$ cat src/rtl/alu_pkg.sv
// Shared definitions for the ALU issue/writeback controller:
// opcode values, FSM states, instruction field positions and flag bit indices.
package alu_pkg;

   localparam int ALU_DATA_W = 16;
   localparam int ALU_REG_AW = 3;
   localparam int ALU_OP_W   = 5;

   // ALU opcodes (pass-through encoding) plus the controller-local LDI
   localparam logic [4:0] OP_ADD  = 5'd0;
   localparam logic [4:0] OP_MUL  = 5'd1;
   localparam logic [4:0] OP_SUB  = 5'd2;
   localparam logic [4:0] OP_DIV  = 5'd3;
   localparam logic [4:0] OP_NOT  = 5'd4;
   localparam logic [4:0] OP_AND  = 5'd5;
   localparam logic [4:0] OP_OR   = 5'd6;
   localparam logic [4:0] OP_XOR  = 5'd7;
   localparam logic [4:0] OP_INC  = 5'd8;
   localparam logic [4:0] OP_CMP  = 5'd9;
   localparam logic [4:0] OP_RR   = 5'd10;
   localparam logic [4:0] OP_RL   = 5'd11;
   localparam logic [4:0] OP_SETB = 5'd12;
   localparam logic [4:0] OP_CLRB = 5'd13;
   localparam logic [4:0] OP_SETF = 5'd14;
   localparam logic [4:0] OP_SWAP = 5'd15;
   localparam logic [4:0] OP_LDI  = 5'd16;

   // Controller FSM states
   typedef enum logic [1:0] {
      IDLE  = 2'd0,
      ISSUE = 2'd1,
      WAIT  = 2'd2,
      WB1   = 2'd3
   } state_t;

   // Instruction field bit positions
   localparam int OPC_HI = 15;
   localparam int OPC_LO = 11;
   localparam int RD_HI  = 10;
   localparam int RD_LO  = 8;
   localparam int RS1_HI = 7;
   localparam int RS1_LO = 5;
   localparam int RS2_HI = 4;
   localparam int RS2_LO = 2;
   localparam int BP_HI  = 4;
   localparam int BP_LO  = 1;
   localparam int IMM_HI = 7;
   localparam int IMM_LO = 0;

   // Architectural flag bit indices
   localparam int FLAG_LT = 0;
   localparam int FLAG_GT = 2;
   localparam int FLAG_EQ = 3;

   // Opcodes below 16 are executed by the ALU
   function automatic logic is_alu_op(input logic [4:0] op);
      return (op[4] == 1'b0);
   endfunction

   // MUL and DIV return a second word that needs an extra writeback cycle
   function automatic logic is_two_result(input logic [4:0] op);
      return ((op == OP_MUL) || (op == OP_DIV));
   endfunction

   // CMP and SETF only update flags
   function automatic logic writes_rd(input logic [4:0] op);
      return !((op == OP_CMP) || (op == OP_SETF));
   endfunction

endpackage

$ cat src/rtl/alu_regfile.sv
// 8x16 register file: two combinational operand read ports, one combinational
// debug read port and one synchronous write port, all cleared by async reset.
// Optional feature macro: ALU_ISSUE_R0_ZERO_EN -- r0 reads as zero and every
// write addressed to r0 is dropped.
module alu_regfile
   import alu_pkg::*;
#(
   parameter int DATA_W = ALU_DATA_W,
   parameter int REG_AW = ALU_REG_AW
) (
   input  logic              clk,
   input  logic              rst,
   input  logic [REG_AW-1:0] rd_addr_a,
   output logic [DATA_W-1:0] rd_data_a,
   input  logic [REG_AW-1:0] rd_addr_b,
   output logic [DATA_W-1:0] rd_data_b,
   input  logic [REG_AW-1:0] dbg_addr,
   output logic [DATA_W-1:0] dbg_data,
   input  logic              wr_en,
   input  logic [REG_AW-1:0] wr_addr,
   input  logic [DATA_W-1:0] wr_data
);

   localparam int NUM_REGS = 1 << REG_AW;

`ifdef ALU_ISSUE_R0_ZERO_EN
   localparam logic R0_ZERO = 1'b1;
`else
   localparam logic R0_ZERO = 1'b0;
`endif

   logic [DATA_W-1:0] regs_r [NUM_REGS];
   logic              wr_allowed_s;

   assign wr_allowed_s = wr_en && !(R0_ZERO && (wr_addr == {REG_AW{1'b0}}));

   assign rd_data_a = (R0_ZERO && (rd_addr_a == {REG_AW{1'b0}})) ? {DATA_W{1'b0}} : regs_r[rd_addr_a];
   assign rd_data_b = (R0_ZERO && (rd_addr_b == {REG_AW{1'b0}})) ? {DATA_W{1'b0}} : regs_r[rd_addr_b];
   assign dbg_data  = (R0_ZERO && (dbg_addr  == {REG_AW{1'b0}})) ? {DATA_W{1'b0}} : regs_r[dbg_addr];

   // Register storage: cleared on reset, single write per cycle
   always_ff @(posedge clk or posedge rst) begin
      if (rst) begin
         for (int i = 0; i < NUM_REGS; i++) begin
            regs_r[i] <= {DATA_W{1'b0}};
         end
      end else if (wr_allowed_s) begin
         regs_r[wr_addr] <= wr_data;
      end
   end

endmodule

$ cat src/rtl/alu_issue_ctrl.sv
// Issue and writeback controller for the registered 16-bit ALU. Accepts one
// instruction at a time, drives registered operands to the ALU, and writes the
// ALU results back into the register file and the flags register.
// Optional feature macro: ALU_ISSUE_R0_ZERO_EN (hard-wired zero r0, handled
// inside alu_regfile).
module alu_issue_ctrl
   import alu_pkg::*;
#(
   parameter int DATA_W = ALU_DATA_W,
   parameter int REG_AW = ALU_REG_AW
) (
   input  logic              clk,
   input  logic              rst,
   input  logic              instr_valid,
   output logic              instr_ready,
   input  logic [15:0]       instr,
   output logic [4:0]        alu_opcode,
   output logic [DATA_W-1:0] alu_operand_1,
   output logic [DATA_W-1:0] alu_operand_2,
   output logic [3:0]        alu_bit_position,
   input  logic [DATA_W-1:0] alu_result_0,
   input  logic [DATA_W-1:0] alu_result_1,
   input  logic [DATA_W-1:0] alu_flag_reg,
   output logic [DATA_W-1:0] flags_q,
   output logic              done,
   output logic              illegal,
   input  logic [REG_AW-1:0] dbg_addr,
   output logic [DATA_W-1:0] dbg_data
);

   state_t            state_r;
   state_t            state_nxt_s;

   // Decoded instruction fields
   logic [4:0]        op_in_s;
   logic [REG_AW-1:0] rd_in_s;
   logic [REG_AW-1:0] rs1_in_s;
   logic [REG_AW-1:0] rs2_in_s;
   logic [3:0]        bp_in_s;
   logic [7:0]        imm_in_s;
   logic              accept_s;
   logic              accept_alu_s;

   // In-flight instruction context
   logic [REG_AW-1:0] rd_r;
   logic [DATA_W-1:0] hold_r;

   // Register file ports
   logic [DATA_W-1:0] rs1_data_s;
   logic [DATA_W-1:0] rs2_data_s;
   logic              wr_en_s;
   logic [REG_AW-1:0] wr_addr_s;
   logic [DATA_W-1:0] wr_data_s;

   // Per-cycle control decisions
   logic              done_nxt_s;
   logic              illegal_nxt_s;
   logic              flags_we_s;
   logic              hold_we_s;

   assign op_in_s  = instr[OPC_HI:OPC_LO];
   assign rd_in_s  = instr[RD_HI:RD_LO];
   assign rs1_in_s = instr[RS1_HI:RS1_LO];
   assign rs2_in_s = instr[RS2_HI:RS2_LO];
   assign bp_in_s  = instr[BP_HI:BP_LO];
   assign imm_in_s = instr[IMM_HI:IMM_LO];

   assign instr_ready  = (state_r == IDLE);
   assign accept_s     = instr_valid && instr_ready;
   assign accept_alu_s = accept_s && is_alu_op(op_in_s);

   alu_regfile #(
      .DATA_W (DATA_W),
      .REG_AW (REG_AW)
   ) u_regfile (
      .clk       (clk),
      .rst       (rst),
      .rd_addr_a (rs1_in_s),
      .rd_data_a (rs1_data_s),
      .rd_addr_b (rs2_in_s),
      .rd_data_b (rs2_data_s),
      .dbg_addr  (dbg_addr),
      .dbg_data  (dbg_data),
      .wr_en     (wr_en_s),
      .wr_addr   (wr_addr_s),
      .wr_data   (wr_data_s)
   );

   // FSM state register
   always_ff @(posedge clk or posedge rst) begin
      if (rst) begin
         state_r <= IDLE;
      end else begin
         state_r <= state_nxt_s;
      end
   end

   // FSM next-state: only ALU ops leave IDLE; MUL/DIV take the extra WB1 step
   always_comb begin
      state_nxt_s = state_r;
      case (state_r)
         IDLE: begin
            if (accept_alu_s) begin
               state_nxt_s = ISSUE;
            end else begin
               state_nxt_s = IDLE;
            end
         end
         ISSUE: begin
            state_nxt_s = WAIT;
         end
         WAIT: begin
            if (is_two_result(alu_opcode)) begin
               state_nxt_s = WB1;
            end else begin
               state_nxt_s = IDLE;
            end
         end
         WB1: begin
            state_nxt_s = IDLE;
         end
         default: begin
            state_nxt_s = IDLE;
         end
      endcase
   end

   // FSM outputs: register-file write port, flag/hold capture and retire pulses
   always_comb begin
      wr_en_s       = 1'b0;
      wr_addr_s     = rd_r;
      wr_data_s     = alu_result_0;
      done_nxt_s    = 1'b0;
      illegal_nxt_s = 1'b0;
      flags_we_s    = 1'b0;
      hold_we_s     = 1'b0;
      case (state_r)
         IDLE: begin
            if (accept_s && (op_in_s == OP_LDI)) begin
               wr_en_s    = 1'b1;
               wr_addr_s  = rd_in_s;
               wr_data_s  = {{(DATA_W-8){1'b0}}, imm_in_s};
               done_nxt_s = 1'b1;
            end else if (accept_s && !is_alu_op(op_in_s)) begin
               illegal_nxt_s = 1'b1;
            end else begin
               wr_en_s = 1'b0;
            end
         end
         ISSUE: begin
            wr_en_s = 1'b0;
         end
         WAIT: begin
            flags_we_s = 1'b1;
            if (is_two_result(alu_opcode)) begin
               wr_en_s   = 1'b1;
               hold_we_s = 1'b1;
            end else if (writes_rd(alu_opcode)) begin
               wr_en_s    = 1'b1;
               done_nxt_s = 1'b1;
            end else begin
               done_nxt_s = 1'b1;
            end
         end
         WB1: begin
            wr_en_s    = 1'b1;
            wr_addr_s  = rd_r + {{(REG_AW-1){1'b0}}, 1'b1};
            wr_data_s  = hold_r;
            done_nxt_s = 1'b1;
         end
         default: begin
            wr_en_s = 1'b0;
         end
      endcase
   end

   // Registered ALU ports, in-flight context, flags, hold word and pulses
   always_ff @(posedge clk or posedge rst) begin
      if (rst) begin
         alu_opcode       <= 5'd0;
         alu_operand_1    <= {DATA_W{1'b0}};
         alu_operand_2    <= {DATA_W{1'b0}};
         alu_bit_position <= 4'd0;
         rd_r             <= {REG_AW{1'b0}};
         hold_r           <= {DATA_W{1'b0}};
         flags_q          <= {DATA_W{1'b0}};
         done             <= 1'b0;
         illegal          <= 1'b0;
      end else begin
         done    <= done_nxt_s;
         illegal <= illegal_nxt_s;
         if (accept_alu_s) begin
            alu_opcode       <= op_in_s;
            alu_operand_1    <= rs1_data_s;
            alu_operand_2    <= rs2_data_s;
            alu_bit_position <= bp_in_s;
            rd_r             <= rd_in_s;
         end
         if (flags_we_s) begin
            flags_q <= alu_flag_reg;
         end
         if (hold_we_s) begin
            hold_r <= alu_result_1;
         end
      end
   end

endmodule
$ cat config.mk
export PLATFORM = asap7
export DESIGN_NAME = alu_issue_ctrl
export DESIGN_NICKNAME = d
export VERILOG_FILES = /design/src/rtl/alu_pkg.sv /design/src/rtl/alu_regfile.sv /design/src/rtl/alu_issue_ctrl.sv
export SDC_FILE = /design/constraint.sdc
export NUM_CORES = 1
export LEC_CHECK = 0
export BUFFER_PORTS_ARGS = -buffer_cell BUFx2_ASAP7_75t_R
export CAP_MARGIN = 20
export CELL_PAD_IN_SITES_DETAIL_PLACEMENT = 1
export CELL_PAD_IN_SITES_GLOBAL_PLACEMENT = 1
export CORE_ASPECT_RATIO = 0.5
export CORE_MARGIN = 2.5
export CORE_UTILIZATION = 49
export CORNER = WC
export CTS_CLUSTER_SIZE = 16
export DETAILED_ROUTE_END_ITERATION = 8
export GPL_ROUTABILITY_DRIVEN = 0
export PLACE_DENSITY = 0.79
export SLEW_MARGIN = 20
export SYNTH_ARGS = -nofsm -noshare
export SYNTH_HDL_FRONTEND = slang
export SYNTH_SLANG_ARGS = --single-unit
export TNS_END_PERCENT = 10
$ cat constraint.sdc
# times in ps, capacitances in fF
create_clock -name clk -period 1240 [get_ports clk]
set_input_delay 186 -clock clk [delete_from_list [all_inputs] [get_ports clk]]
set_output_delay 186 -clock clk [all_outputs]
set_load 5 [all_outputs]
## Word level (Yosys, flattened, before mapping)

Index checks and enable logic that the tools add are counted.

- Add/subtract/negate cells: 1
- Magnitude comparators: 5
- Equality and inequality tests: 8
- Multiplexer cells: 31
- Bitwise logic cells: 5
- Reduce and logical (&&, ||, !) cells: 8

Operators by type and width:

| cell | number |
|---|---|
| $bmux 16 s3 | 3 |
| $bwmux 128 | 1 |
| $mux 16 | 8 |
| $demux 16 s3 | 1 |
| $pmux 16 s2 | 1 |
| $ge 4x4->1 const B | 4 |
| $not 3->4 | 4 |
| $mux 1 | 11 |
| $eq 5x4->1 const B | 2 |
| $pmux 2 s4 | 1 |
| $pmux 3 s2 | 1 |
| $eq 5x1->1 const B | 1 |
| $eq 5x2->1 const B | 1 |
| $eq 5x5->1 const B | 1 |
| $logic_and 1x1->1 | 5 |
| $eq 2x2->1 const B | 2 |
| $lt 4x1->1 const B | 1 |
| $pmux 1 s4 | 1 |
| $add 3x1->3 const B | 1 |
| $mux 3 | 1 |
| $pmux 1 s3 | 1 |
| $eq 2x1->1 const B | 1 |
| $logic_not 2->1 | 1 |
| $logic_or 1x1->1 | 2 |
| 2 further kinds | 2 |

- Register bits after elaboration: 208
- Input bits: 70
- Output and inout port bits: 76
- Word-level logic and storage cells: 76

## Logic depth before layout (Yosys ltp)

Gate-level depths: netlist of the first run.

- Word-level depth: 11
- Mapped depth: 10
- Depth with buffers taken out: 7

## Modules after synthesis

From an unflattened synthesis of the first run, not the netlist that was laid out.

- Cells, all modules: 1390
- Area total of the unflattened synthesis: 189.700 µm²

By module, submodules not included:

| module | instances | cells an instance | area an instance (µm²) | seq. area each (µm²) |
|---|---|---|---|---|
| alu_regfile | 1 | 989 | 132.124 | 48.522 |
| alu_issue_ctrl | 1 | 401 | 57.576 | 30.326 |

## Worst setup path after synthesis of the first run

OpenSTA, ideal clock, no wires.

- Kind: input -> output
- Start: in dbg_addr[0]
- End: out dbg_data[5]
- Arrival time: 442.9 ps
- Required time: 1054.0 ps
- Slack: 611.1 ps
- Cell stages on the path: 6
- Buffers on the path: 2
- Cell sequence: BUFx2 > BUFx2 > NOR2x1 > AO21x1 > AO21x1 > OA21x2

- Longest elaborated chain between the ends: 4

Ends and longest elaborated chain:

| element | line | RTL |
|---|---|---|
| start, declared | alu_issue_ctrl.sv:27 | `input logic [REG_AW-1:0] dbg_addr,` |
| $not 3->4 (not written as such) | alu_regfile.sv:39 | `assign dbg_data = (R0_ZERO && (dbg_addr == {REG_AW{1'b0}})) ? {DATA_W{1'b0}} : regs_r[dbg_addr];` |
| $bmux 16 s3 | alu_regfile.sv:39 |  |
| $mux 16 (not written as such) (2 in a row) | alu_regfile.sv:39 |  |
| end, declared | alu_issue_ctrl.sv:28 | `output logic [DATA_W-1:0] dbg_data` |

No other way between the ends. The select of a mux whose other input is x is not followed.

## Final worst setup path of the first run

- Start: reg state_r[1]
- End: reg u_regfile.regs_r[23] in the netlist's numbering

- Longest elaborated chain between the ends: 11
- Elaborated cells between the ends (all ways): 19
- Classes of those cells: 2 x order compare; 3 x eq/ne; 9 x mux; 1 x bitwise; 4 x reduce/logical

Ends and longest elaborated chain:

| element | line | RTL |
|---|---|---|
| start, declared | alu_issue_ctrl.sv:31 | `state_t state_r;` |
| start signal, assigned | alu_issue_ctrl.sv:94 | `state_r <= state_nxt_s;` |
| $logic_not 2->1 | alu_issue_ctrl.sv:68, alu_issue_ctrl.sv:137 |  |
| $logic_and 1x1->1 | alu_issue_ctrl.sv:69 | `assign accept_s = instr_valid && instr_ready;` |
| $logic_and 1x1->1 | alu_issue_ctrl.sv:139 | `if (accept_s && (op_in_s == OP_LDI)) begin` |
| $mux 3 | alu_issue_ctrl.sv:139 |  |
| $pmux 3 s2 | alu_issue_ctrl.sv:137 | `case (state_r)` |
| $not 3->4 (not written as such) | alu_regfile.sv:48 | `regs_r[wr_addr] <= wr_data;` |
| $ge 4x4->1 (not written as such) / $lt 4x1->1 (equally long branches) | alu_regfile.sv:48 |  |
| $logic_and 1x1->1 (not written as such) | alu_regfile.sv:48 |  |
| $mux 16 (not written as such) | alu_regfile.sv:48 |  |
| $demux 16 s3 | alu_regfile.sv:48 |  |
| $bwmux 128 | alu_regfile.sv:48 |  |
| end signal, assigned by index | alu_regfile.sv:45 | `regs_r[i] <= {DATA_W{1'b0}};` |
| end signal, assigned by index | alu_regfile.sv:48 |  |
| end, declared | alu_regfile.sv:32 | `logic [DATA_W-1:0] regs_r [NUM_REGS];` |

Several ways; a longest one is shown, not always the timed one.
A chain may end at the register's enable or synchronous reset.

==> reports/qor.log, run 1 <==
[layout] number of nets at the end of the flow 1857
[detailed_routing] post-route DRC violation count 0
[synth] largest family of logic cells by synthesized area compound AO/OA/AOI/OAI gates
[clocking] clock buffer count from CTS 16
[timing] Worst Hold Slack 77.3 ps
[synth] total of flip-flops plus latches after synthesis 208
[synth] post-synthesis instance area 204 sq um
[timing] maximum clock skew at final layout 13.6 ps
[synth] XOR/XNOR share of the synthesized area 0.0785%
[clocking] clock tree from TritonCTS built
[setup_path] CP arrival 886 ps
[synth] fraction of the mapped netlist area in compound gates 26.6%
[place] half-perimeter wire length after placement 4.23 mm
[synth] cells taking the most area after synthesis DFFASRHQNx1_ASAP7_75t_R, OA211x2_ASAP7_75t_R, NAND2x1_ASAP7_75t_R
[detailed_routing] vias per cell 8.60
[global_routing] grt ovf 0
[job] number of max-cap violations 0
[global_routing] GRT Util Overall 10.9%
[clocking] Resize count post-CTS 0
[power_and_ir_drop] total power 920 uW
[clocking] Sink Count 208
[setup_path] worst path required time 1315 ps
[worst_hold_path] kind of path behind the tightest hold check in -> async
[setup_path] beginning of the worst register-to-register path state_r[1]
[setup_path] worst path cell trace AND4x1 > AND3x2 > AO33x2 > OR2x2 > BUFx5 > NAND3x2 > AOI21x1
[timing] final worst path period share 65.4%
[detailed_routing] WL M2 2.11 mm
[setup_path] kind of capture point of the worst setup path register
[detailed_routing] total M3 wirelength after detailed routing 2.90 mm
[clocking] clock root buffer BUFx8_ASAP7_75t_R
[synth] library cells used by synthesis 35
[clocking] Setup Fix Bufs, Post-CTS 0
[layout] share of post-route cells with drive strength above 1 27.0%
[timing] Worst slew margin 20.7%
[setup_path] max incr delay on CP 154 ps
[synth] number of cells produced by synthesis 1526
[timing] final sum of negative setup slack 0 ps
[timing] final setup margin 429 ps
[clocking] Post-CTS Hold Fix Bufs 0
[floorplan] DIE WIDTH 33.9 um
[timing] RSZ-0062 raised after global routing no
[setup_path] type of the setup path with the least slack reg -> reg
[floorplan] y dimension of the die 19.4 um
[clocking] Clock Pin Slew Worst Setup and Hold Paths 21 ps
[floorplan] Std-Cell Rows 52
[floorplan] I/O pin cnt 146
[clocking] insertion delay of the later-clocked pin in the worst-skew pair 122 ps
[detailed_routing] average wire per standard cell 3.25 um
[synth] simple-gate portion of the synthesized area 23.6%
[global_routing] global-route wire length before repair 9.06 mm
[timing] final hold violation count 0
[detailed_routing] total via count in the routed design 16.5k
[floorplan] die footprint 658 sq um
[global_routing] largest net degree at the start of global routing 91
[setup_path] number of cells traversed by the worst register-to-register path 7
[floorplan] starting density of the core 50.5%
[timing] actual transition at the worst max-transition pin 254 ps
[synth] sequential area share after synthesis 38.6%
[setup_path] Worst path slowest cell DFFASRHQNx1_ASAP7_75t_R
[detailed_routing] M4 wire length 996 um
[detailed_routing] antenna viol nets, final 0
[layout] share of the core filled with cells in the final layout 55.3%
[power_and_ir_drop] total leakage power 1960 nW
[synth] Yosys warning total 1
[layout] filler cell count 2848
[floorplan] area of the core region 404 sq um
[layout] count of antenna diodes in the layout 0
[place] PortBufs 145
[detailed_routing] iteration count of the initial detailed-routing pass 4
[synth] Synth top area share 38.6%
[synth] syn avg cell area 0.134 sq um
[detailed_routing] Initial DRC Count 552
[setup_path] endpoint of the most critical register-to-register path u_regfile.regs_r[23]
[timing] clock period minus worst slack 811 ps
[setup_path] register-to-register path setup slack 429 ps
[global_routing] number of global-route vias before repair 15.0k
[power_and_ir_drop] PwrDens 4120 nW/um^2
[timing] highest achievable clock rate 1.23 GHz
[clocking] Max Buffers Root-to-Sink 3
[timing] count of final setup violators 0
[place] worst setup timing slack at the placement stage 401 ps
[synth] adder-cell area share of the yosys netlist 0%
[synth] largest area contributor in the synthesized netlist DFFASRHQNx1_ASAP7_75t_R
[layout] area overhead of the layout relative to synthesis 9.40%
[clocking] Max H-tree Level 1
[setup_path] critical path fanouts, max 39
[power_and_ir_drop] largest vdd supply drop 1.72 mV
[setup_path] sort of element at the start of the critical path register
[status] run status completed
[timing] Final Slew Violations 0
[detailed_routing] routed wire length 6.24 mm
-- registers in the layout, summed over array words and instances (netlist names) --
name              flops
u_regfile.regs_r    128
alu_operand_1        16
alu_operand_2        16
flags_q              16
hold_r               16
alu_opcode            5
alu_bit_position      4
rd_r                  3
state_r               2
done                  1
illegal               1
-- layout make-up --
| type | instances | area [sq um] | area share [%] |
|---|---|---|---|
| repair buffers | 181 | 16.0 | 7.18 |
| tie cells | 208 | 9.10 | 4.07 |
| well taps | 131 | 3.82 | 1.71 |
| clock buffers | 17 | 5.02 | 2.25 |
| flip-flops and latches | 208 | 78.8 | 35.3 |
| multi-input cells | 993 | 103 | 45.9 |
| inverters | 179 | 7.95 | 3.56 |
-- worst max-delay path by stage --
stage	end	slack (ps)	start	cells past startpoint
floorplan	alu_bit_position[0]	49	rst	1
global placement	u_regfile.regs_r[119]	394	instr[14]	8
detailed placement	u_regfile.regs_r[72]	401	instr[14]	8
CTS	dbg_data[15]	427	dbg_addr[0]	7
global route	u_regfile.regs_r[118]	412	state_r[1]	7
finish	u_regfile.regs_r[23]	429	state_r[1]	7
-- layout by cell type (no fill, tap or decap), drive strengths merged --
master | netlist | final
AND4 | 131 | 131
OA21 | 62 | 62
AND3 | 45 | 45
NOR2 | 21 | 21
OA211 | 177 | 177
AO211 | 1 | 1
OAI21 | 4 | 4
AO21 | 91 | 91
OR4 | 2 | 2
AOI221 | 8 | 8
AOI211 | 1 | 1
BUF | 145 | 198
AND2 | 4 | 4
NAND3 | 8 | 8
NAND2 | 202 | 202
AOI21 | 129 | 129
AO33 | 1 | 1
TIEHI | 1 | 208
XOR2 | 1 | 1
AND5 | 2 | 2
OR2 | 10 | 10
DFFASRHQN | 208 | 208
INV | 179 | 179
OR3 | 83 | 83
OA31 | 2 | 2
OA22 | 8 | 8
-- critical path, delay by kind of cell (launching register included) --
kind            cells  cell delay [ps]
flops               1              154
buf+inv             1              110
simple gates        4              361
compound gates      2              111
-- report_power, final --
part,switching (mW),leakage [nW],internal [mW]
clock network,0.0562,109,0.0666
registers,0.0693,558,0.266
logic,0.275,1300,0.185
-- per-stage QoR --
stage / instance area [sq um] / cells
after detailed placement: 216 / 1890
after global placement: 215 / 1888
final: 223 / 1917
after CTS: 221 / 1907
after floorplan: 213 / 1733
after global routing: 223 / 1917
-- cell families after synthesis --
group,Yosys count
flops,208
simple gates,508
xor+xnor,1
other cells,1
compound gates,484
buf+inv,324
-- synthesized netlist by cell type, drive strengths merged --
library cell,n
OA22,8
OR4,2
AOI21,129
OA31,2
AOI221,8
XOR2,1
NAND3,8
OR2,10
OA211,177
AND2,4
TIEHI,1
INV,179
AO21,91
OA21,62
NAND2,202
OR3,83
DFFASRHQN,208
AO33,1
AND4,131
AO211,1
OAI21,4
BUF,145
AND5,2
NOR2,21
AND3,45
AOI211,1
-- metal layers --
layer	share of wire, %	up-vias	GRT usage [%]
M7	0	-	0
M6	0	6	0
M5	3.6	10	2.43
M4	16	187	5.22
M3	46	1347	21.2
M2	34	9277	24.5
M1	-	5656	-
Note: power is estimated with default switching activity, not from simulation.
==> run 2, diff against run 1 <==
--- a/config.mk
+++ b/config.mk
@@ -5,18 +5,19 @@
 export SDC_FILE = /design/constraint.sdc
 export NUM_CORES = 1
 export LEC_CHECK = 0
+export ABC_AREA = 1
 export BUFFER_PORTS_ARGS = -buffer_cell BUFx2_ASAP7_75t_R
 export CAP_MARGIN = 20
 export CELL_PAD_IN_SITES_DETAIL_PLACEMENT = 1
 export CELL_PAD_IN_SITES_GLOBAL_PLACEMENT = 1
 export CORE_ASPECT_RATIO = 0.5
 export CORE_MARGIN = 2.5
-export CORE_UTILIZATION = 49
+export CORE_UTILIZATION = 48
 export CORNER = WC
 export CTS_CLUSTER_SIZE = 16
 export DETAILED_ROUTE_END_ITERATION = 8
 export GPL_ROUTABILITY_DRIVEN = 0
-export PLACE_DENSITY = 0.79
+export PLACE_DENSITY = 0.78
 export SLEW_MARGIN = 20
 export SYNTH_ARGS = -nofsm -noshare
 export SYNTH_HDL_FRONTEND = slang
==> constraint.sdc (replaced) <==
# times in ps, capacitances in fF
create_clock -name clk -period 770 [get_ports clk]
set_input_delay 115.5 -clock clk [delete_from_list [all_inputs] [get_ports clk]]
set_output_delay 115.5 -clock clk [all_outputs]
set_load 5 [all_outputs]
==> run 2 against run 1 <==
Net effect:
- clock skew down 2.6 ps
- combinational power up 92%
- critical endpoint is now u_regfile.regs_r[79]
- critical path type unchanged
- largest power group unchanged
- clock power up 63%
- sequential cell count unchanged
==> reports/qor.log, run 2 <==
[timing] maximum clock skew at final layout 10.9 ps [was 13.6 ps]
[synth] async set-or-reset flop fraction in the synthesized netlist 100% [unchanged]
[setup_path] register-to-register path setup slack 54 ps [was 429 ps]
[clocking] Max H-tree Level 1 [unchanged]
[setup_path] kind of capture point of the worst setup path register [unchanged]
[clocking] Sink Count 208 [unchanged]
[detailed_routing] vias per cell 8.12 [was 8.60]
[setup_path] worst path cell trace NAND2x2 > NOR3x1 > NAND2x2 > NAND2x1 > INVx1 > AO21x1 > INVx1 > OAI21x1 [was AND4x1 > AND3x2 > AO33x2 > OR2x2 > BUFx5 > NAND3x2 > AOI21x1]
[timing] actual transition at the worst max-transition pin 249 ps [was 254 ps]
[timing] Final Slew Violations 0 [unchanged]
[setup_path] gate family responsible for the most delay along the worst path simple AND/OR/NAND/NOR gates [unchanged]
[floorplan] area of the core region 434 sq um [was 404 sq um]
[setup_path] max incr delay on CP 154 ps [about the same]
[detailed_routing] M4 wire length 891 um [was 996 um]
[timing] clock period minus worst slack 716 ps [was 811 ps]
[floorplan] starting density of the core 49.1% [was 50.5%]
[layout] area overhead of the layout relative to synthesis 11.6% [was 9.40%]
[clocking] insertion delay of the later-clocked pin in the worst-skew pair 121 ps [was 122 ps]
[job] number of max-cap violations 0 [unchanged]
[global_routing] number of global-route vias before repair 15.5k [was 15.0k]
[setup_path] worst path required time 850 ps [was 1315 ps]
[layout] most common library cell in the layout ignoring fill and taps AO21x1_ASAP7_75t_R
[timing] final worst path period share 93.0% [was 65.4%]
[layout] count of antenna diodes in the layout 0 [unchanged]
[setup_path] type of the setup path with the least slack reg -> reg [unchanged]
[power_and_ir_drop] largest vdd supply drop 4.58 mV [was 1.72 mV]
[place] half-perimeter wire length after placement 4.31 mm [was 4.23 mm]
[synth] primary flip-flop cell chosen by synthesis mapping DFFASRHQNx1_ASAP7_75t_R [unchanged]
[floorplan] y dimension of the die 19.9 um [was 19.4 um]
[place] area after detailed placement 231 sq um [was 216 sq um]
[synth] total of flip-flops plus latches after synthesis 208 [unchanged]
[setup_path] critical path fanouts, max 15 [was 39]
[synth] number of cells produced by synthesis 1686 [was 1526]
[detailed_routing] post-route DRC violation count 0 [unchanged]
[layout] number of nets at the end of the flow 2042 [was 1857]
[synth] most used standard cells in the synthesized netlist AO21x1_ASAP7_75t_R, INVx1_ASAP7_75t_R, DFFASRHQNx1_ASAP7_75t_R [was DFFASRHQNx1_ASAP7_75t_R, NAND2x1_ASAP7_75t_R, INVx1_ASAP7_75t_R]
[timing] Worst slew margin 22.2% [was 20.7%]
[global_routing] largest net degree at the start of global routing 66 [was 91]
[floorplan] I/O pin cnt 146 [unchanged]
[detailed_routing] average wire per standard cell 3.09 um [was 3.25 um]
[layout] share of post-route cells with drive strength above 1 17.7% [was 27.0%]
[detailed_routing] WL M2 2.23 mm [was 2.11 mm]
[power_and_ir_drop] PwrDens 6580 nW/um^2 [was 4120 nW/um^2]
[synth] largest area contributor in the synthesized netlist DFFASRHQNx1_ASAP7_75t_R [unchanged]
[layout] post-route cell area 238 sq um [was 223 sq um]
[clocking] Setup Fix Bufs, Post-CTS 0 [unchanged]
[synth] Synth top area share 37.0% [was 38.6%]
[global_routing] global-route wire length before repair 9.47 mm [was 9.06 mm]
[layout] commonest cells after routing, fill and taps aside AO21x1_ASAP7_75t_R, INVx1_ASAP7_75t_R, DFFASRHQNx1_ASAP7_75t_R, TIEHIx1_ASAP7_75t_R, OAI21x1_ASAP7_75t_R [was DFFASRHQNx1_ASAP7_75t_R, TIEHIx1_ASAP7_75t_R, NAND2x1_ASAP7_75t_R]
[detailed_routing] total M3 wirelength after detailed routing 3.12 mm [was 2.90 mm]
[clocking] clock root buffer BUFx8_ASAP7_75t_R [unchanged]
[layout] Largest register FFs 128 [unchanged]
[layout] Largest Register u_regfile.regs_r [unchanged]
[detailed_routing] iteration count of the initial detailed-routing pass 6 [was 4]
[synth] syn avg cell area 0.126 sq um [was 0.134 sq um]
[synth] most frequent cell after synthesis AO21x1_ASAP7_75t_R [was DFFASRHQNx1_ASAP7_75t_R]
[timing] final hold violation count 0 [unchanged]
[setup_path] buffer and inverter count on the worst path 2 [was 1]
[clocking] clock tree from TritonCTS built [unchanged]
[place] PortBufs 145 [unchanged]
[timing] count of final setup violators 0 [unchanged]
[setup_path] Worst path slowest cell DFFASRHQNx1_ASAP7_75t_R [unchanged]
[floorplan] die footprint 693 sq um [was 658 sq um]
[detailed_routing] antenna viol nets, final 0 [unchanged]
[layout] filler cell count 3203 [was 2848]
[clocking] Clock Pin Slew Worst Setup and Hold Paths 21 ps [about the same]
[synth] sequential area share after synthesis 37.0% [was 38.6%]
[detailed_routing] Initial DRC Count 417 [was 552]
[synth] post-synthesis instance area 213 sq um [was 204 sq um]
[clocking] Post-CTS Hold Fix Bufs 0 [unchanged]
[global_routing] GRT Util Overall 11.0% [was 10.9%]
[floorplan] DIE WIDTH 34.8 um [was 33.9 um]
[synth] Yosys warning total 1 [unchanged]
[setup_path] sort of element at the start of the critical path register [unchanged]
[worst_hold_path] kind of path behind the tightest hold check in -> reg [was in -> async]
[setup_path] CP arrival 796 ps [was 886 ps]
[floorplan] Std-Cell Rows 54 [was 52]
[clocking] Max Buffers Root-to-Sink 3 [unchanged]
[timing] highest achievable clock rate 1.40 GHz [was 1.23 GHz]
[synth] cells taking the most area after synthesis DFFASRHQNx1_ASAP7_75t_R, AO21x1_ASAP7_75t_R, OAI21x1_ASAP7_75t_R [was DFFASRHQNx1_ASAP7_75t_R, OA211x2_ASAP7_75t_R, NAND2x1_ASAP7_75t_R]
[timing] RSZ-0062 raised after global routing no [unchanged]
[detailed_routing] total via count in the routed design 17.1k [was 16.5k]
[clocking] clock buffer count from CTS 16 [unchanged]
[clocking] Resize count post-CTS 0 [unchanged]
[detailed_routing] routed wire length 6.51 mm [was 6.24 mm]
[power_and_ir_drop] total leakage power 2100 nW [was 1960 nW]
[timing] final sum of negative setup slack 0 ps [unchanged]
[status] run status completed [unchanged]
[synth] library cells used by synthesis 29 [was 35]
[global_routing] grt ovf 0 [unchanged]
-- run 2: kinds of logic (layout without fill, tap and decap cells) --
group / after synthesis / after routing / synth area share, %
simple gates: 377 / 377 / 19.3
buf+inv: 380 / 458 / 9.92
compound gates: 720 / 720 / 33.8
flops: 208 / 208 / 37.0
other cells: 1 / 208 / 0.0205
-- run 2: path summary, 6_finish.rpt --
path / startpoint / end / cells after the start
setup / recovery: state_r[1] / u_regfile.regs_r[79] / 8
hold / removal: alu_result_1[11] / hold_r[11] / 2
setup reg to reg: state_r[1] / u_regfile.regs_r[79] / 8
hold reg to reg: alu_operand_1[0] / alu_operand_1[0] / 1
max in group asynchronous: rst / alu_operand_1[0] / 3
min in group asynchronous: rst / hold_r[13] / 2
-- run 2: final cells by class --
class,count,area [sq um],share of cell area (%)
inverters,242,10.8,4.56
tie cells,208,9.10,3.83
multi-input cells,1097,113,47.6
repair buffers,199,16.9,7.11
well taps,136,3.97,1.67
clock buffers,17,5.02,2.11
flip-flops and latches,208,78.8,33.2
-- run 2: layer usage --
layer  GRT usage [%]  share of wire, %  vias up
M1                 -                 -     5956
M2              24.7                34     9653
M3              23.0                48     1302
M4              3.42                14      196
M5              2.44               4.1        2
M6                 0                 0        0
M7                 0                 0        -
-- run 2: through the flow --
| stage | hold WS (ps) | setup slack [ps] | std cells | utilization [%] | power, mW |
|---|---|---|---|---|---|
| 2_1_floorplan | 79.8 | 166 | 1893 | - | 1.19 |
| 3_3_place_gp | 83.4 | 76.9 | 2082 | 53.3 | 1.35 |
| 3_5_place_dp | 83.9 | 60.8 | 2082 | 53.3 | 1.36 |
| 4_1_cts | 20.0 | 56.3 | 2099 | 54.4 | 1.56 |
| 5_1_grt | 16.5 | 10.1 | 2107 | 54.8 | 1.62 |
| 6_report | 23.1 | 53.8 | 2107 | 54.8 | 1.57 |
-- run 2: power by group --
part           switching [mW]  internal (mW)  total, mW  leakage [nW]
clock                  0.0926          0.107      0.200           109
sequential             0.0871          0.395      0.482           458
combinational           0.582          0.299      0.883          1530
==> run 3, diff against run 2 <==
--- a/config.mk
+++ b/config.mk
@@ -8,9 +8,9 @@
 export ABC_AREA = 1
 export BUFFER_PORTS_ARGS = -buffer_cell BUFx2_ASAP7_75t_R
 export CAP_MARGIN = 20
-export CELL_PAD_IN_SITES_DETAIL_PLACEMENT = 1
+export CELL_PAD_IN_SITES_DETAIL_PLACEMENT = 0
 export CELL_PAD_IN_SITES_GLOBAL_PLACEMENT = 1
-export CORE_ASPECT_RATIO = 0.5
+export CORE_ASPECT_RATIO = 0.8
 export CORE_MARGIN = 2.5
 export CORE_UTILIZATION = 48
 export CORNER = WC
==> run 3 against run 2 <==
Net effect:
- sequential cell count did not move
- design area barely moved
- final cell count barely moved
- largest cell class unchanged
==> reports/qor.log, run 3 (synthesis results as in run 2) <==
[detailed_routing] vias per cell 8.04 [was 8.12]
[detailed_routing] M4 wire length 753 um [was 891 um]
[setup_path] endpoint of the most critical register-to-register path u_regfile.regs_r[35] [was u_regfile.regs_r[79]]
[detailed_routing] WL M2 2.15 mm [was 2.23 mm]
[status] run status completed [unchanged]
[detailed_routing] total via count in the routed design 16.9k [was 17.1k]
[power_and_ir_drop] largest vdd supply drop 3.67 mV [was 4.58 mV]
[setup_path] kind of capture point of the worst setup path register [unchanged]
[place] half-perimeter wire length after placement 4.13 mm [was 4.31 mm]
[power_and_ir_drop] total power 1.55 mW [was 1.57 mW]
[global_routing] grt ovf 0 [unchanged]
[clocking] clock root buffer BUFx8_ASAP7_75t_R [unchanged]
[place] PortBufs 145 [unchanged]
[timing] final sum of negative setup slack 0 ps [unchanged]
[clocking] insertion delay of the later-clocked pin in the worst-skew pair 122 ps [was 121 ps]
[floorplan] y dimension of the die 23.8 um [was 19.9 um]
[global_routing] global-route wire length before repair 9.12 mm [was 9.47 mm]
[power_and_ir_drop] PwrDens 6540 nW/um^2 [was 6580 nW/um^2]
[global_routing] number of global-route vias before repair 15.0k [was 15.5k]
[clocking] Sink Count 208 [unchanged]
[floorplan] starting density of the core 48.7% [was 49.1%]
[layout] most common library cell in the layout ignoring fill and taps AO21x1_ASAP7_75t_R [unchanged]
[setup_path] critical path fanouts, max 17 [was 15]
[detailed_routing] Initial DRC Count 436 [was 417]
[clocking] Max H-tree Level 1 [unchanged]
[layout] count of antenna diodes in the layout 0 [unchanged]
[timing] final setup margin 96.0 ps [was 53.8 ps]
[timing] maximum clock skew at final layout 13.1 ps [was 10.9 ps]
[detailed_routing] total M3 wirelength after detailed routing 3.07 mm [was 3.12 mm]
[layout] Largest register FFs 128 [unchanged]
[floorplan] DIE WIDTH 28.6 um [was 34.8 um]
[layout] number of nets at the end of the flow 2042 [unchanged]
[timing] Final Slew Violations 0 [unchanged]
[timing] Worst slew margin 19.7% [was 22.2%]
[setup_path] CP arrival 755 ps [was 796 ps]
[detailed_routing] iteration count of the initial detailed-routing pass 4 [was 6]
[power_and_ir_drop] total leakage power 2090 nW [was 2100 nW]
[detailed_routing] antenna viol nets, final 0 [unchanged]
[clocking] Clock Pin Slew Worst Setup and Hold Paths 22 ps [was 21 ps]
[layout] share of post-route cells with drive strength above 1 17.7% [unchanged]
[setup_path] beginning of the worst register-to-register path state_r[0] [was state_r[1]]
[worst_hold_path] kind of path behind the tightest hold check in -> async [was in -> reg]
[setup_path] register-to-register path setup slack 96 ps [was 54 ps]
[timing] final worst path period share 87.5% [was 93.0%]
[setup_path] Worst setup startpoint state_r[0] [was state_r[1]]
[job] number of max-cap violations 0 [unchanged]
[floorplan] Std-Cell Rows 69 [was 54]
[place] worst setup timing slack at the placement stage 113 ps [was 60.8 ps]
[setup_path] sort of element at the start of the critical path register [unchanged]
[global_routing] largest net degree at the start of global routing 84 [was 66]
[layout] area overhead of the layout relative to synthesis 11.6% [about the same]
[layout] post-route cell area 238 sq um [about the same]
[setup_path] capturing element of the worst setup path u_regfile.regs_r[35] [was u_regfile.regs_r[79]]
[layout] Largest Register u_regfile.regs_r [unchanged]
[global_routing] GRT Util Overall 10.7% [was 11.0%]
[clocking] Max Buffers Root-to-Sink 3 [unchanged]
[timing] actual transition at the worst max-transition pin 257 ps [was 249 ps]
[clocking] clock tree from TritonCTS built [unchanged]
[place] area after detailed placement 232 sq um [was 231 sq um]
[timing] final hold violation count 0 [unchanged]
[setup_path] number of cells traversed by the worst register-to-register path 9 [was 8]
[floorplan] I/O pin cnt 146 [unchanged]
[timing] highest achievable clock rate 1.48 GHz [was 1.40 GHz]
[detailed_routing] routed wire length 6.22 mm [was 6.51 mm]
[timing] count of final setup violators 0 [unchanged]
[clocking] Setup Fix Bufs, Post-CTS 0 [unchanged]
[floorplan] die footprint 681 sq um [was 693 sq um]
[floorplan] area of the core region 438 sq um [was 434 sq um]
[setup_path] worst path required time 851 ps [was 850 ps]
[layout] commonest cells after routing, fill and taps aside AO21x1_ASAP7_75t_R, INVx1_ASAP7_75t_R, DFFASRHQNx1_ASAP7_75t_R, TIEHIx1_ASAP7_75t_R, OAI21x1_ASAP7_75t_R [unchanged]
[timing] RSZ-0062 raised after global routing no [unchanged]
[detailed_routing] post-route DRC violation count 0 [unchanged]
[setup_path] type of the setup path with the least slack reg -> reg [unchanged]
[clocking] Resize count post-CTS 0 [unchanged]
[clocking] Post-CTS Hold Fix Bufs 0 [unchanged]
[detailed_routing] average wire per standard cell 2.95 um [was 3.09 um]
[timing] clock period minus worst slack 674 ps [was 716 ps]
[clocking] clock buffer count from CTS 16 [unchanged]
run 3: cell types whose count changed in the layout (fill, tap and decap cells not counted):
| cell | previous run | this run |
|---|---|---|
| BUFx10_ASAP7_75t_R | 4 | 1 |
| BUFx12f_ASAP7_75t_R | 0 | 1 |
| BUFx16f_ASAP7_75t_R | 16 | 15 |
| BUFx2_ASAP7_75t_R | 164 | 165 |
| BUFx24_ASAP7_75t_R | 0 | 1 |
| BUFx3_ASAP7_75t_R | 7 | 8 |
run 3: layer usage:
layer  GRT usage [%]  vias to the layer above  share of wire [%]
M2              24.3                     9437                 34
M3              22.9                     1366                 49
M1                 -                     5956                  -
M5              2.16                        2                4.0
M6                 0                        0                  0
M7                 0                        -                  0
M4              2.28                      186                 12
run 3: worst min-delay path by stage:
stage,from,to
after global placement,alu_operand_1[12],alu_operand_1[12]
after global routing,rst,alu_operand_1[14]
after detailed placement,alu_operand_1[9],alu_operand_1[9]
final,rst,u_regfile.regs_r[108]
after floorplan,alu_operand_1[0],alu_operand_1[0]
after CTS,alu_result_1[6],hold_r[6]
run 3: worst max-delay path, stage by stage (launching register included):
cell and delay (ps):
DFFASRHQNx1_ASAP7_75t_R 139, NOR2x1_ASAP7_75t_R 66, NAND2x1_ASAP7_75t_R 47, AND2x2_ASAP7_75t_R 45
OAI21x1_ASAP7_75t_R 27, INVx1_ASAP7_75t_R 30, OAI21x1_ASAP7_75t_R 110, BUFx5_ASAP7_75t_R 106
OAI21x1_ASAP7_75t_R 26, NAND2x1_ASAP7_75t_R 27
run 3: where the power goes:
| group | total, mW | switching, mW | internal [mW] |
|---|---|---|---|
| clock network | 0.196 | 0.0887 | 0.107 |
| logic | 0.878 | 0.580 | 0.296 |
| registers | 0.481 | 0.0856 | 0.395 |
run 3: stage by stage:
stage / cells / hold WS [ps] / util (%)
floorplan: 1893 / 79.8 / -
global placement: 2088 / 83.2 / 52.9
detailed placement: 2088 / 83.9 / 52.9
CTS: 2105 / 21.2 / 54.1
global route: 2109 / 5.33 / 54.3
finish: 2109 / 11.6 / 54.3
run 3: final cells by class:
type,count,area (sq um)
Timing Repair Buffer,199,16.8
Multi-Input combinational cell,1097,113
Clock buffer,17,5.02
Fill cell,2448,200
Tap cell,138,4.02
Tie cell,208,9.10
Inverter,242,10.8
Sequential cell,208,78.8
